<file path="config.mk">
export PLATFORM = ihp-sg13g2
export DESIGN_NAME = edge_gen
export DESIGN_NICKNAME = d
export VERILOG_FILES = /design/src/rtl/edge_gen_pkg.sv /design/src/rtl/dffr.sv /design/src/rtl/edge_gen_updown_cnt.sv /design/src/rtl/edge_gen.sv
export SDC_FILE = /design/constraint.sdc
export NUM_CORES = 1
export LEC_CHECK = 0
export BUFFER_PORTS_ARGS = -buffer_cell sg13g2_buf_2
export CAP_MARGIN = 20
export CELL_PAD_IN_SITES_DETAIL_PLACEMENT = 1
export CELL_PAD_IN_SITES_GLOBAL_PLACEMENT = 1
export CORE_AREA = 22 22 85 88
export DETAILED_ROUTE_END_ITERATION = 10
export DIE_AREA = 0 0 107 110
export MAX_ROUTING_LAYER = Metal4
export PLACE_DENSITY_LB_ADDON = 0.2
export SKIP_CTS_REPAIR_TIMING = 1
export SYNTH_ARGS = -nofsm -noshare
export SYNTH_HDL_FRONTEND = slang
export SYNTH_SLANG_ARGS = --single-unit
</file>
<file path="constraint.sdc">
create_clock -name clk_i -period 1.12 [get_ports clk_i]
set_clock_uncertainty 0.05 [all_clocks]
set_input_delay 0.168 -clock clk_i [delete_from_list [all_inputs] [get_ports clk_i]]
set_output_delay 0.168 -clock clk_i [all_outputs]
set_load 0.01 [all_outputs]
</file>
<file path="src/rtl/edge_gen_pkg.sv">
`default_nettype none
// ============================================================================
// Package  : edge_gen_pkg
// Brief    : Shared sizing helpers for the edge generator slice.
// Revision : 1.0 - initial release
// ============================================================================
package edge_gen_pkg;

    // Bits needed to hold a phase timer counting down from hold_cyc-1.
    function automatic int unsigned hold_timer_width(input int unsigned hold_cyc);
        return (hold_cyc < 1) ? 1 : $clog2(hold_cyc + 1);
    endfunction

endpackage
`default_nettype wire

</file>
<file path="src/rtl/dffr.sv">
`default_nettype none
// ============================================================================
// Module   : dffr
// Brief    : D flip-flop bank with asynchronous active-low reset to zero.
// Revision : 1.0 - initial release
// ============================================================================
module dffr #(
    parameter int unsigned WIDTH = 1
) (
    input  logic             clk,
    input  logic             rst_n,
    input  logic [WIDTH-1:0] i_d,
    output logic [WIDTH-1:0] o_q
);

    logic [WIDTH-1:0] r_q;

    always_ff @(posedge clk or negedge rst_n) begin
        if (!rst_n) begin
            r_q <= '0;
        end else begin
            r_q <= i_d;
        end
    end

    assign o_q = r_q;

endmodule
`default_nettype wire

</file>
<file path="src/rtl/edge_gen_updown_cnt.sv">
`default_nettype none
// ============================================================================
// Module   : updown_cnt
// Brief    : Saturating up/down counter with synchronous clear and a
//            registered overflow pulse for increments refused at full scale.
// Revision : 1.0 - initial release
// ============================================================================
module updown_cnt #(
    parameter int unsigned WIDTH = 4
) (
    input  logic             clk,
    input  logic             rst_n,
    input  logic             i_clr,
    input  logic             i_inc,
    input  logic             i_dec,
    output logic [WIDTH-1:0] o_cnt,
    output logic             o_ovf
);

    localparam logic [WIDTH-1:0] c_max = '1;
    localparam logic [WIDTH-1:0] c_one = WIDTH'(1);

    logic [WIDTH-1:0] r_cnt;
    logic             r_ovf;

    always_ff @(posedge clk or negedge rst_n) begin
        if (!rst_n) begin
            r_cnt <= '0;
            r_ovf <= 1'b0;
        end else begin
            r_ovf <= 1'b0;
            if (i_clr) begin
                r_cnt <= '0;
            end else if (i_inc && !i_dec) begin
                if (r_cnt == c_max) begin
                    r_ovf <= 1'b1;
                end else begin
                    r_cnt <= r_cnt + c_one;
                end
            end else if (i_dec && !i_inc && (r_cnt != '0)) begin
                r_cnt <= r_cnt - c_one;
            end
        end
    end

    assign o_cnt = r_cnt;
    assign o_ovf = r_ovf;

endmodule
`default_nettype wire

</file>
<file path="src/rtl/edge_gen.sv">
`default_nettype none
// ============================================================================
// Module   : edge_gen
// Brief    : Turns single-cycle requests into pulses whose high and low levels
//            each last HOLD_CYC cycles; excess requests queue in a counter.
// Revision : 1.0 - initial release
// ============================================================================
module edge_gen
    import edge_gen_pkg::*;
#(
    parameter int unsigned HOLD_CYC  = 4,
    parameter int unsigned CNT_WIDTH = 4
) (
    input  logic                 clk_i,
    input  logic                 rst_n_i,
    input  logic                 req_i,
    input  logic                 clr_i,
    output logic                 dat_o,
    output logic                 busy_o,
    output logic [CNT_WIDTH-1:0] pend_o,
    output logic                 done_o,
    output logic                 drop_o
);

    typedef enum logic [1:0] {
        S_IDLE = 2'd0,
        S_HIGH = 2'd1,
        S_LOW  = 2'd2
    } state_t;

    localparam int unsigned         c_tw   = hold_timer_width(HOLD_CYC);
    localparam logic [c_tw-1:0]     c_load = c_tw'(HOLD_CYC - 1);
    localparam logic [c_tw-1:0]     c_one  = c_tw'(1);

    state_t          r_state;
    state_t          w_state_nxt;
    logic [c_tw-1:0] r_timer;
    logic [c_tw-1:0] w_timer_nxt;
    logic            w_done;
    logic            w_timer_zero;
    logic            w_launch_pt;
    logic            w_pend_nz;
    logic            w_req;
    logic            w_launch_pend;
    logic            w_launch_direct;
    logic            w_inc;
    logic            w_dat_nxt;

    // A new pulse may start from IDLE or at the end of the guard-low phase;
    // clear suppresses both queued and direct launches in that cycle.
    assign w_timer_zero    = (r_timer == '0);
    assign w_launch_pt     = (r_state == S_IDLE) || ((r_state == S_LOW) && w_timer_zero);
    assign w_pend_nz       = |pend_o;
    assign w_req           = req_i & ~clr_i;
    assign w_launch_pend   = w_launch_pt & w_pend_nz & ~clr_i;
    assign w_launch_direct = w_launch_pt & ~w_pend_nz & w_req;
    assign w_inc           = w_req & ~w_launch_direct;

    always_ff @(posedge clk_i or negedge rst_n_i) begin
        if (!rst_n_i) begin
            r_state <= S_IDLE;
            r_timer <= '0;
        end else begin
            r_state <= w_state_nxt;
            r_timer <= w_timer_nxt;
        end
    end

    always_comb begin
        w_state_nxt = r_state;
        w_timer_nxt = r_timer;
        w_done      = 1'b0;
        unique case (r_state)
            S_IDLE: begin
                if (w_launch_pend || w_launch_direct) begin
                    w_state_nxt = S_HIGH;
                end
            end
            S_HIGH: begin
                if (w_timer_zero) begin
                    w_state_nxt = S_LOW;
                end
            end
            S_LOW: begin
                if (w_timer_zero) begin
                    w_done      = 1'b1;
                    w_state_nxt = (w_launch_pend || w_launch_direct) ? S_HIGH : S_IDLE;
                end
            end
            default: begin
                w_state_nxt = S_IDLE;
            end
        endcase
        // Every phase entry reloads the timer; IDLE parks it at zero.
        if (!w_timer_zero) begin
            w_timer_nxt = r_timer - c_one;
        end else if (w_state_nxt != S_IDLE) begin
            w_timer_nxt = c_load;
        end else begin
            w_timer_nxt = '0;
        end
    end

    assign w_dat_nxt = (w_state_nxt == S_HIGH);

    dffr #(
        .WIDTH (1)
    ) u_dat_reg (
        .clk   (clk_i),
        .rst_n (rst_n_i),
        .i_d   (w_dat_nxt),
        .o_q   (dat_o)
    );

    updown_cnt #(
        .WIDTH (CNT_WIDTH)
    ) u_pend_cnt (
        .clk   (clk_i),
        .rst_n (rst_n_i),
        .i_clr (clr_i),
        .i_inc (w_inc),
        .i_dec (w_launch_pend),
        .o_cnt (pend_o),
        .o_ovf (drop_o)
    );

    assign busy_o = (r_state != S_IDLE);
    assign done_o = w_done;

endmodule
`default_nettype wire
</file>
# Yosys cells after proc, flatten, opt, wreduce, memory -nomap -nowiden
# Cells that the tools add are included.
# Widths: inputs -> output; s select.
# totals
reg_bits	11
input_bits	4
output_inout_bits	8
elab_cells	54
# classes
add_sub_neg	3
eq_ne	5
mux	16
bitwise_logic	9
n_reduce_logical	16
# op_table
operator	count
$mux 4	4
$mux 2	4
$and 1x1->1	6
$mux 1	6
$pmux 2 s3	1
$add 4x1->4 const B	1
$eq 2x1->1 const B	2
$eq 4x4->1 const B	1
$logic_and 1x1->1	4
$reduce_bool 2->1	2
$reduce_bool 4->1	1
$reduce_or 4->1	1
$sub 4x1->4 const B	1
$logic_not 3->1	1
$mux 3	1
$ne 3x3->1 const B	1
$not 1->1	3
$reduce_bool 3->1	1
$sub 3x1->3 const B	1
$eq 2x2->1 const B	1
$logic_not 1->1	2
$logic_not 2->1	1
$logic_or 1x1->1	2
$reduce_and 2->1	1

# Longest topological paths before layout
# Gate-level depths: netlist of the first run.
# logic_depth
word_depth	13
ltp_mapped	6
depth_no_buf	5

# Hierarchy
# From an unflattened synthesis of the first run, not the netlist that was laid out.
# hier_totals
hier_cells	75
hier_area_um2	1168.4
# modules_own_cells
mod	n_inst	cells_per_inst	area_per_inst_um2	seq_area_each_um2
updown_cnt	1	44	607.8	244.9
edge_gen	1	30	511.6	244.9
dffr	1	1	49.0	49.0

# Worst setup path before layout of the first run
# OpenSTA, ideal clock, no wires.
# synth_timing
path_kind	register -> register
start	reg r_timer[0]
end	reg u_pend_cnt.r_cnt[1] (netlist: u_pend_cnt.o_cnt[1])
setup_ns	0.122
t_arrival_ns	0.916
required_ns	0.948
setup_slack_ns	0.033
stages_incl_launch_ff	7
n_path_buf	1
period_less_slack_ns	1.087
path_cell_list	dfrbpq_1 -> or3_2 -> a21o_1 -> buf_4 -> or4_1 -> a21o_1 -> a21oi_2
# synth_via
elab_chain_cells	12
word_cells_on_any_way	19
classes_between	1 x eq/ne; 2 x mux; 6 x bitwise; 10 x reduce/logical
# synth_lines
element	line_no	text
from (decl)	edge_gen.sv:37	logic [c_tw-1:0] r_timer;
from (signal assigned)	edge_gen.sv:65	r_timer <= w_timer_nxt;
$logic_not 3->1 *	edge_gen.sv:51	assign w_timer_zero = (r_timer == '0);
$logic_and 1x1->1 *	edge_gen.sv:52	assign w_launch_pt = (r_state == S_IDLE) || ((r_state == S_LOW) && w_timer_zero);
$logic_or 1x1->1 *	edge_gen.sv:52	
$and 1x1->1 (2 in series)	edge_gen.sv:56	assign w_launch_direct = w_launch_pt & ~w_pend_nz & w_req;
$not 1->1	edge_gen.sv:57	assign w_inc = w_req & ~w_launch_direct;
$and 1x1->1	edge_gen.sv:57	
$logic_not 1->1	edge_gen_updown_cnt.sv:40	end else if (i_dec && !i_inc && (r_cnt != '0)) begin
$logic_and 1x1->1 (2 in series)	edge_gen_updown_cnt.sv:40	
$reduce_bool 3->1 (no line)	-	
$reduce_and 2->1 (no line)	-	
to (signal assigned)	edge_gen_updown_cnt.sv:38	r_cnt <= r_cnt + c_one;
to (signal assigned)	edge_gen_updown_cnt.sv:41	r_cnt <= r_cnt - c_one;
to (decl)	edge_gen_updown_cnt.sv:23	logic [WIDTH-1:0] r_cnt;
# Mark *: on every way between the ends. The rest lies on a longest branch, timed or not.
# A chain may end at the register's enable or synchronous reset.

# Worst setup path in the final report of the first run
# layout_timing
start	reg r_timer[1]
end	reg u_pend_cnt.r_cnt[1] (netlist: u_pend_cnt.o_cnt[1])
# Same word-level chain as after synthesis.

==> flow_metrics.env, run 1 <==
export IMPL_yosys_warnings=1
export IMPL_die_area_mm2=0.0118
export IMPL_worstReg2RegEnd="u_pend_cnt.o_cnt[1]"
export IMPL_hold_violations=0
export IMPL_netlist_area_leader_share_pct=47.6
export IMPL_drtPass1Iterations=4
export IMPL_cts_tree="built"
export IMPL_drive_above_1_share_pct=28.6
export IMPL_diodes=0
export IMPL_holdWs_ns=0.166
export IMPL_seq_area_um2=490
export IMPL_path_buf_inv=0
export IMPL_endpoint="u_pend_cnt.o_cnt[1]"
export IMPL_r2r_start="r_timer[1]"
export IMPL_final_area_mm2=0.00122
export IMPL_cts_sinks=10
export IMPL_routedWlPerCell_um=24.7
export IMPL_vias=495
export IMPL_grt_start_max_net_pins=9
export IMPL_cp_start_kind="flop"
export IMPL_final_setup_tns_ns=0
export IMPL_drv_fanout=0
export IMPL_cp_cell_sequence="or3_2 > a21o_2 > or4_1 > a21o_1 > a21oi_2"
export IMPL_rows=17
export IMPL_routabilityCongestion=0.567
export IMPL_synth_cell_type_count=26
export IMPL_power_leakage_nw=172
export IMPL_yosys_top_cells_area="dfrbpq_1 (48%), a21oi_1 (4.4%), nor2b_1 (4.4%)"
export IMPL_synthCells=58
export IMPL_synth_area_mm2=0.00103
export IMPL_port_buffers=11
export IMPL_dp_worst_setup_slack_ns=0.0276
export IMPL_syn_to_final_growth_pct=18.7
export IMPL_rrSetupSlack_ns=0.05
export IMPL_cpMaxStageDelayCell="dfrbpq_1"
export IMPL_drt_iter0_markers=30
export IMPL_arrival_ns=1.06
export IMPL_cp_required_ns=1.11
export IMPL_tightest_slew_ns=0.188
export IMPL_clockBufferDepth=2
export IMPL_fin_ws_ns=0.0505
export IMPL_cts_root_buffer="buf_2"
export IMPL_syn_nets=62
export IMPL_yosys_register_bits=10
export IMPL_die_y_um=110
export IMPL_taps=0
export IMPL_ant_nets=0
export IMPL_grt_usage_pct=3.61
export IMPL_grt_pass1_wl_um=3250
export IMPL_nFillCells=304
export IMPL_cp_top_family="simple AND/OR/NAND/NOR gates"
export IMPL_yosysMostFrequentCell="dfrbpq_1"
export IMPL_multi_input_area_um2=484
export IMPL_grt_pass1_vias=478
export IMPL_wirelength_um=2080
export IMPL_finalCritPeriodShare_pct=95.5
export IMPL_hold_class="input port to async pin"
export IMPL_period_minus_slack_ns=1.07
export IMPL_crit_start="r_timer[1]"
export IMPL_critical_path_class="flop to flop"
export IMPL_synth_ff_type="dfrbpq_1"
export IMPL_antenna_found_initial=0
export IMPL_cap_violations=0
export IMPL_cts_made_buffers=3
export IMPL_insertion_delay_ns=0.16
export IMPL_ys_seq_area_share_pct=47.6
export IMPL_start_util_pct=25.5
export IMPL_setup_viol=0
export IMPL_synthTopCellsByCount="dfrbpq_1 (10), a21oi_1 (5), nor2b_1 (5)"
export IMPL_drv_slew=0
export IMPL_viasPerCell=5.89
export IMPL_max_freq_mhz=935
export IMPL_place_hpwl_um=1670
export IMPL_clkTransAtPathRegs_ns=0.06
export IMPL_status="complete, no violations"
export IMPL_path_max_fanout=7
export IMPL_p_per_area_mw_per_mm2=1190
export IMPL_place_area_mm2=0.00116
export IMPL_cts_htree_levels=1
export IMPL_synth_area_per_cell_um2=17.7
export IMPL_crit_cells=5
export IMPL_final_nets=90
export IMPL_core_area_mm2=0.00404
export IMPL_reg2regPathDepth=5
export IMPL_die_w_um=107
export IMPL_grt_overflow_total=0
export IMPL_max_stage_delay_ns=0.19
export IMPL_end_kind="flop"
export IMPL_drc_errors=0
export IMPL_vdd_drop_max_uv=5320
export IMPL_yosys_area_top_type="dfrbpq_1"
export IMPL_worst_slew_margin_rel_pct=92.5
export IMPL_io_pins=12
## how the worst min path moves through the flow
| stage | from | endpoint | slack (ns) | depth (start not counted) |
|---|---|---|---|---|
| 4_1_cts | rst_n_i | r_state[0] | 0.16 | 1 |
| 3_5_place_dp | r_state[1] | r_state[0] | 0.28 | 1 |
| 5_1_grt | rst_n_i | u_pend_cnt.o_ovf | 0.16 | 1 |
| 2_1_floorplan | clr_i | u_pend_cnt.o_cnt[1] | 0.17 | 1 |
| 3_3_place_gp | r_timer[0] | r_timer[0] | 0.27 | 2 |
| 6_report | rst_n_i | r_state[0] | 0.17 | 1 |
## final cells by class
type | instances | area share [%]
Multi-Input combinational cell | 43 | 39.7
Timing Repair Buffer | 26 | 17.1
Sequential cell | 10 | 40.1
Inverter | 2 | 0.892
Clock buffer | 3 | 2.23
## state kept, by name, summed over array words and instances (netlist names)
signal            count
u_pend_cnt.o_ovf      1
r_state               2
u_pend_cnt.o_cnt      4
r_timer               3
## placed cells by master, fill, tap and decap left out, types with 2 or more instances in the layout
master	n
buf_1	15
nand3_1	3
nor3_1	2
mux2_2	2
buf_2	14
a21oi_1	5
a21o_1	2
nand4_1	2
inv_1	2
nor2b_1	5
dfrbpq_1	10
or2_2	2
nand2_1	4
nor2_1	2
## metrics by stage
| step | instances | power (W) | util [%] |
|---|---|---|---|
| final | 84 | 0.00146 | 30.2 |
| after global routing | 84 | 0.00156 | 30.2 |
| after CTS | 81 | 0.00143 | 29.5 |
| after detailed placement | 78 | 0.00131 | 28.8 |
| after global placement | 78 | 0.00130 | 28.8 |
| after floorplan | 58 | 0.00112 | - |
## cell families after synthesis
kind of cell | count (synthesis) | share of synthesized area (%)
buffers and inverters | 5 | 6.17
multiplexers | 2 | 3.88
AND/OR/NAND/NOR | 30 | 30.5
AO/OA/AOI/OAI | 10 | 10.4
XOR/XNOR | 1 | 1.41
flip-flops | 10 | 47.6
## power by group
part,switching (W),internal (W)
clock network,0.0000714,0.0000533
logic,0.000308,0.000339
registers,0.0000512,0.000634
total,0.000431,0.00103
## layer usage
| layer | up-vias | global-route usage (%) | share of wire (%) | wire length (µm) |
|---|---|---|---|---|
| Metal5 | - | - | 0 | 0 |
| Metal4 | 0 | 0 | 3.8 | 79 |
| Metal3 | 14 | 3.34 | 36 | 744 |
| Metal2 | 213 | 7.56 | 60 | 1250 |
| Metal1 | 268 | - | - | - |
Power figures use the tool's default switching activity.
==> run 2, diff against run 1 <==
--- a/config.mk
+++ b/config.mk
@@ -9,9 +9,10 @@
 export CAP_MARGIN = 20
 export CELL_PAD_IN_SITES_DETAIL_PLACEMENT = 1
 export CELL_PAD_IN_SITES_GLOBAL_PLACEMENT = 1
-export CORE_AREA = 22 22 85 88
+export CORE_MARGIN = 22
+export CORE_UTILIZATION = 25
 export DETAILED_ROUTE_END_ITERATION = 10
-export DIE_AREA = 0 0 107 110
+export HOLD_SLACK_MARGIN = 0.1
 export MAX_ROUTING_LAYER = Metal4
 export PLACE_DENSITY_LB_ADDON = 0.2
 export SKIP_CTS_REPAIR_TIMING = 1
==> flow_metrics.env, run 2 (synthesis gave the netlist of run 1 again) <==
export IMPL_finalCritPeriodShare_pct=95.4
export IMPL_insertion_delay_ns=0.16
export IMPL_clkTransAtPathRegs_ns=0.06
export IMPL_end_kind="flop"
export IMPL_max_stage_delay_ns=0.19
export IMPL_clockBufferDepth=2
export IMPL_drv_fanout=0
export IMPL_cts_htree_levels=1
export IMPL_hold_violations=0
export IMPL_fin_cells=84
export IMPL_dp_cells=78
export IMPL_vias=479
export IMPL_multi_input_area_um2=477
export IMPL_route_metal4_wl_um=13
export IMPL_reg2regPathDepth=5
export IMPL_drv_slew=0
export IMPL_largest_reg_flops=4
export IMPL_antenna_found_initial=0
export IMPL_crit_cells=5
export IMPL_cp_required_ns=1.11
export IMPL_metal2_length_um=1130
export IMPL_port_buffers=11
export IMPL_grt_pass1_wl_um=3310
export IMPL_dr_wl_metal3_um=818
export IMPL_taps=0
export IMPL_viasPerCell=5.70
export IMPL_drc_errors=0
export IMPL_start_util_pct=26.6
export IMPL_drive_above_1_share_pct=28.6
export IMPL_tightest_slew_ns=0.184
export IMPL_fin_util_pct=31.5
export IMPL_cp_start_kind="flop"
export IMPL_final_area_mm2=0.00122
export IMPL_setup_viol=0
export IMPL_die_w_um=108
export IMPL_arrival_ns=1.06
export IMPL_cts_root_buffer="buf_2"
export IMPL_p_per_area_mw_per_mm2=1200
export IMPL_grt_pass1_vias=561
export IMPL_io_pins=12
export IMPL_grt_overflow_total=0
export IMPL_status="complete, no violations"
export IMPL_die_y_um=108
export IMPL_period_minus_slack_ns=1.07
export IMPL_wirelength_um=1960
export IMPL_cp_cell_sequence="or3_2 > a21o_2 > or4_1 > a21o_1 > a21oi_2"
export IMPL_place_hpwl_um=1560
export IMPL_nFillCells=298
export IMPL_cp_top_family="simple AND/OR/NAND/NOR gates"
export IMPL_cts_made_buffers=3
export IMPL_power_leakage_nw=160
export IMPL_max_freq_mhz=936
export IMPL_cts_tree="built"
export IMPL_layout_commonest_cell="buf_2"
export IMPL_hold_class="input port to async pin"
export IMPL_seq_area_um2=490
export IMPL_rrSetupSlack_ns=0.05
export IMPL_cts_sinks=10
export IMPL_routedWlPerCell_um=23.4
export IMPL_place_area_mm2=0.00116
export IMPL_final_nets=90
export IMPL_syn_to_final_growth_pct=18.2
export IMPL_diodes=0
export IMPL_grt_start_max_net_pins=9
export IMPL_cap_violations=0
export IMPL_path_max_fanout=7
export IMPL_path_buf_inv=0
export IMPL_drtPass1Iterations=4
export IMPL_vdd_drop_max_uv=6240
export IMPL_cpMaxStageDelayCell="dfrbpq_1"
export IMPL_critical_path_class="flop to flop"
export IMPL_routabilityCongestion=0.595
export IMPL_rows=16
export IMPL_die_area_mm2=0.0117
export IMPL_final_cell_mix="buf_2 (15), buf_1 (14), dfrbpq_1 (10), nor2b_1 (5), a21oi_1 (5)"
export IMPL_drt_iter0_markers=34
export IMPL_worst_slew_margin_rel_pct=92.7
export IMPL_ant_nets=0
export IMPL_core_area_mm2=0.00386
export IMPL_rsz0062_at_grt="true"
export IMPL_grt_usage_pct=3.45
## run 2: power breakdown
part / switching (W) / internal, W / total, W
registers: 0.0000483 / 0.000634 / 0.000683
clock network: 0.0000711 / 0.0000533 / 0.000125
logic: 0.000308 / 0.000343 / 0.000651
total: 0.000428 / 0.00103 / 0.00146
## run 2: path summary, 6_finish.rpt
| path | startpoint | endpoint |
|---|---|---|
| setup reg to reg | r_timer[1] | u_pend_cnt.o_cnt[1] |
| hold / removal | rst_n_i | r_state[0] |
| min in group clk_i | clr_i | u_pend_cnt.o_cnt[1] |
| setup / recovery | r_timer[1] | u_pend_cnt.o_cnt[1] |
| max in group asynchronous | rst_n_i | u_pend_cnt.o_cnt[2] |
| hold reg to reg | r_state[1] | r_state[0] |
## run 2: layout make-up
type	instances	share of cell area, %
flip-flops and latches	10	40.3
multi-input cells	43	39.3
repair buffers	26	17.3
clock buffers	3	2.24
inverters	2	0.896
## run 2: metrics by stage
stage / setup WS (ns) / TNS [ns] / hold WS, ns / power [W]
6_report: 0.0517 / 0 / 0.163 / 0.00146
5_1_grt: -0.0178 / -0.0258 / 0.155 / 0.00157
4_1_cts: -0.00192 / -0.00192 / 0.161 / 0.00143
3_5_place_dp: 0.0235 / 0 / 0.271 / 0.00130
3_3_place_gp: 0.0358 / 0 / 0.275 / 0.00129
2_1_floorplan: 0.0325 / 0 / 0.168 / 0.00112
## run 2: metal layers
metal	share of wire (%)	GRT usage [%]
Metal2	58	6.23
Metal3	42	3.96
Metal4	0.66	0
Metal5	0	-
==> run 3, diff against run 2 <==
==> constraint.sdc (replaced) <==
create_clock -name clk_i -period 1.34 [get_ports clk_i]
set_clock_uncertainty 0.05 [all_clocks]
set_input_delay 0.201 -clock clk_i [delete_from_list [all_inputs] [get_ports clk_i]]
set_output_delay 0.201 -clock clk_i [all_outputs]
set_load 0.01 [all_outputs]
==> flow_metrics.env, run 3 (synthesis gave the netlist of run 1 again) <==
export IMPL_status="complete, no violations"
export IMPL_grt_usage_pct=3.30
export IMPL_dp_worst_setup_slack_ns=0.178
export IMPL_port_buffers=11
export IMPL_clockBufferDepth=2
export IMPL_antenna_found_initial=0
export IMPL_drc_errors=0
export IMPL_diodes=0
export IMPL_setup_viol=0
export IMPL_final_setup_tns_ns=0
export IMPL_viasPerCell=6.15
export IMPL_drv_slew=0
export IMPL_end_kind="flop"
export IMPL_holdPathStages=2
export IMPL_hold_class="input port to flop"
export IMPL_die_y_um=108
export IMPL_max_freq_mhz=859
export IMPL_cts_htree_levels=1
export IMPL_final_nets=79
export IMPL_routabilityCongestion=0.597
export IMPL_start_util_pct=26.6
export IMPL_layout_commonest_cell="buf_2"
export IMPL_tightest_slew_ns=0.187
export IMPL_final_cell_mix="buf_2 (14), dfrbpq_1 (10), nor2b_1 (5), a21oi_1 (5)"
export IMPL_routedWlPerCell_um=24.3
export IMPL_power_leakage_nw=168
export IMPL_reg2regPathDepth=5
export IMPL_cp_required_ns=1.33
export IMPL_clkTransAtPathRegs_ns=0.06
export IMPL_finalCritPeriodShare_pct=86.9
export IMPL_drv_fanout=0
export IMPL_hold_violations=0
export IMPL_path_max_fanout=8
export IMPL_cp_cell_sequence="or3_2 > a21o_1 > or4_1 > a21o_1 > a21oi_2"
export IMPL_place_area_mm2=0.00110
export IMPL_drtPass1Iterations=2
export IMPL_arrival_ns=1.16
export IMPL_cts_root_buffer="buf_2"
export IMPL_vdd_drop_max_uv=6700
export IMPL_final_area_mm2=0.00113
export IMPL_cts_sinks=10
export IMPL_rrSetupSlack_ns=0.18
export IMPL_cap_violations=0
export IMPL_grt_pass1_wl_um=3170
export IMPL_grt_pass1_vias=507
export IMPL_rows=16
export IMPL_worst_slew_margin_rel_pct=92.5
export IMPL_vias=449
export IMPL_syn_to_final_growth_pct=10.1
export IMPL_insertion_delay_ns=0.16
export IMPL_grt_start_max_net_pins=9
export IMPL_drive_above_1_share_pct=30.1
export IMPL_ant_nets=0
export IMPL_cts_made_buffers=3
export IMPL_die_w_um=108
export IMPL_p_total_w=0.00113
export IMPL_place_hpwl_um=1460
export IMPL_cp_start_kind="flop"
export IMPL_taps=0
export IMPL_core_area_mm2=0.00386
export IMPL_drt_iter0_markers=26
export IMPL_io_pins=12
export IMPL_max_stage_delay_ns=0.22
export IMPL_p_per_area_mw_per_mm2=999
export IMPL_cpMaxStageDelayCell="or3_2"
export IMPL_fin_ws_ns=0.176
export IMPL_die_area_mm2=0.0117
export IMPL_critical_path_class="flop to flop"
export IMPL_rsz0062_at_grt="false"
export IMPL_cp_common_cell="a21o_1"
export IMPL_period_minus_slack_ns=1.16
export IMPL_grt_overflow_total=0
export IMPL_cts_tree="built"
export IMPL_largest_reg_flops=4
export IMPL_wirelength_um=1780
[run 3: cell count changes in the layout (fill, tap and decap cells not counted), sizes merged]
cell / before / now
buf: 29 / 18
[run 3: layout make-up]
type,instances,area (µm²)
sequential,10,490
inverter,2,10.9
multi-input combinational,43,475
clock buffer,3,27.2
timing repair buffer,15,129
fill,287,2730
[run 3: path summary, 6_finish.rpt]
check                                start                   to
worst max register to register  r_timer[0]  u_pend_cnt.o_cnt[1]
max in group asynchronous          rst_n_i  u_pend_cnt.o_cnt[2]
min in group asynchronous          rst_n_i           r_state[1]
worst min register to register  r_timer[0]           r_timer[0]
worst max-delay path            r_timer[0]  u_pend_cnt.o_cnt[1]
worst min-delay path                 clr_i  u_pend_cnt.o_cnt[1]
[run 3: critical path, delay by kind of cell (launching register included)]
family | cells | cell delay (ns)
compound gates | 3 | 0.38
simple gates | 2 | 0.42
flops | 1 | 0.20
[run 3: report_power, final]
group          internal, W  total, W  switching, W
Combinational     0.000227  0.000437      0.000210
Sequential        0.000531  0.000594     0.0000627
Clock            0.0000444  0.000101     0.0000564
Total             0.000803   0.00113      0.000329
[run 3: metal layers]
metal	up-vias	wire, µm	track usage, %
Metal3	0	774	3.69
Metal5	-	0	-
Metal4	0	0	0
Metal2	204	1000	6.07
Metal1	245	-	-
[run 3: through the flow]
step | utilization [%] | cells | hold WS (ns)
4_1_cts | 29.3 | 73 | 0.145
5_1_grt | 29.3 | 73 | 0.143
2_1_floorplan | - | 58 | 0.198
3_5_place_dp | 28.6 | 70 | 0.233
3_3_place_gp | 28.6 | 70 | 0.210
6_report | 29.3 | 73 | 0.151
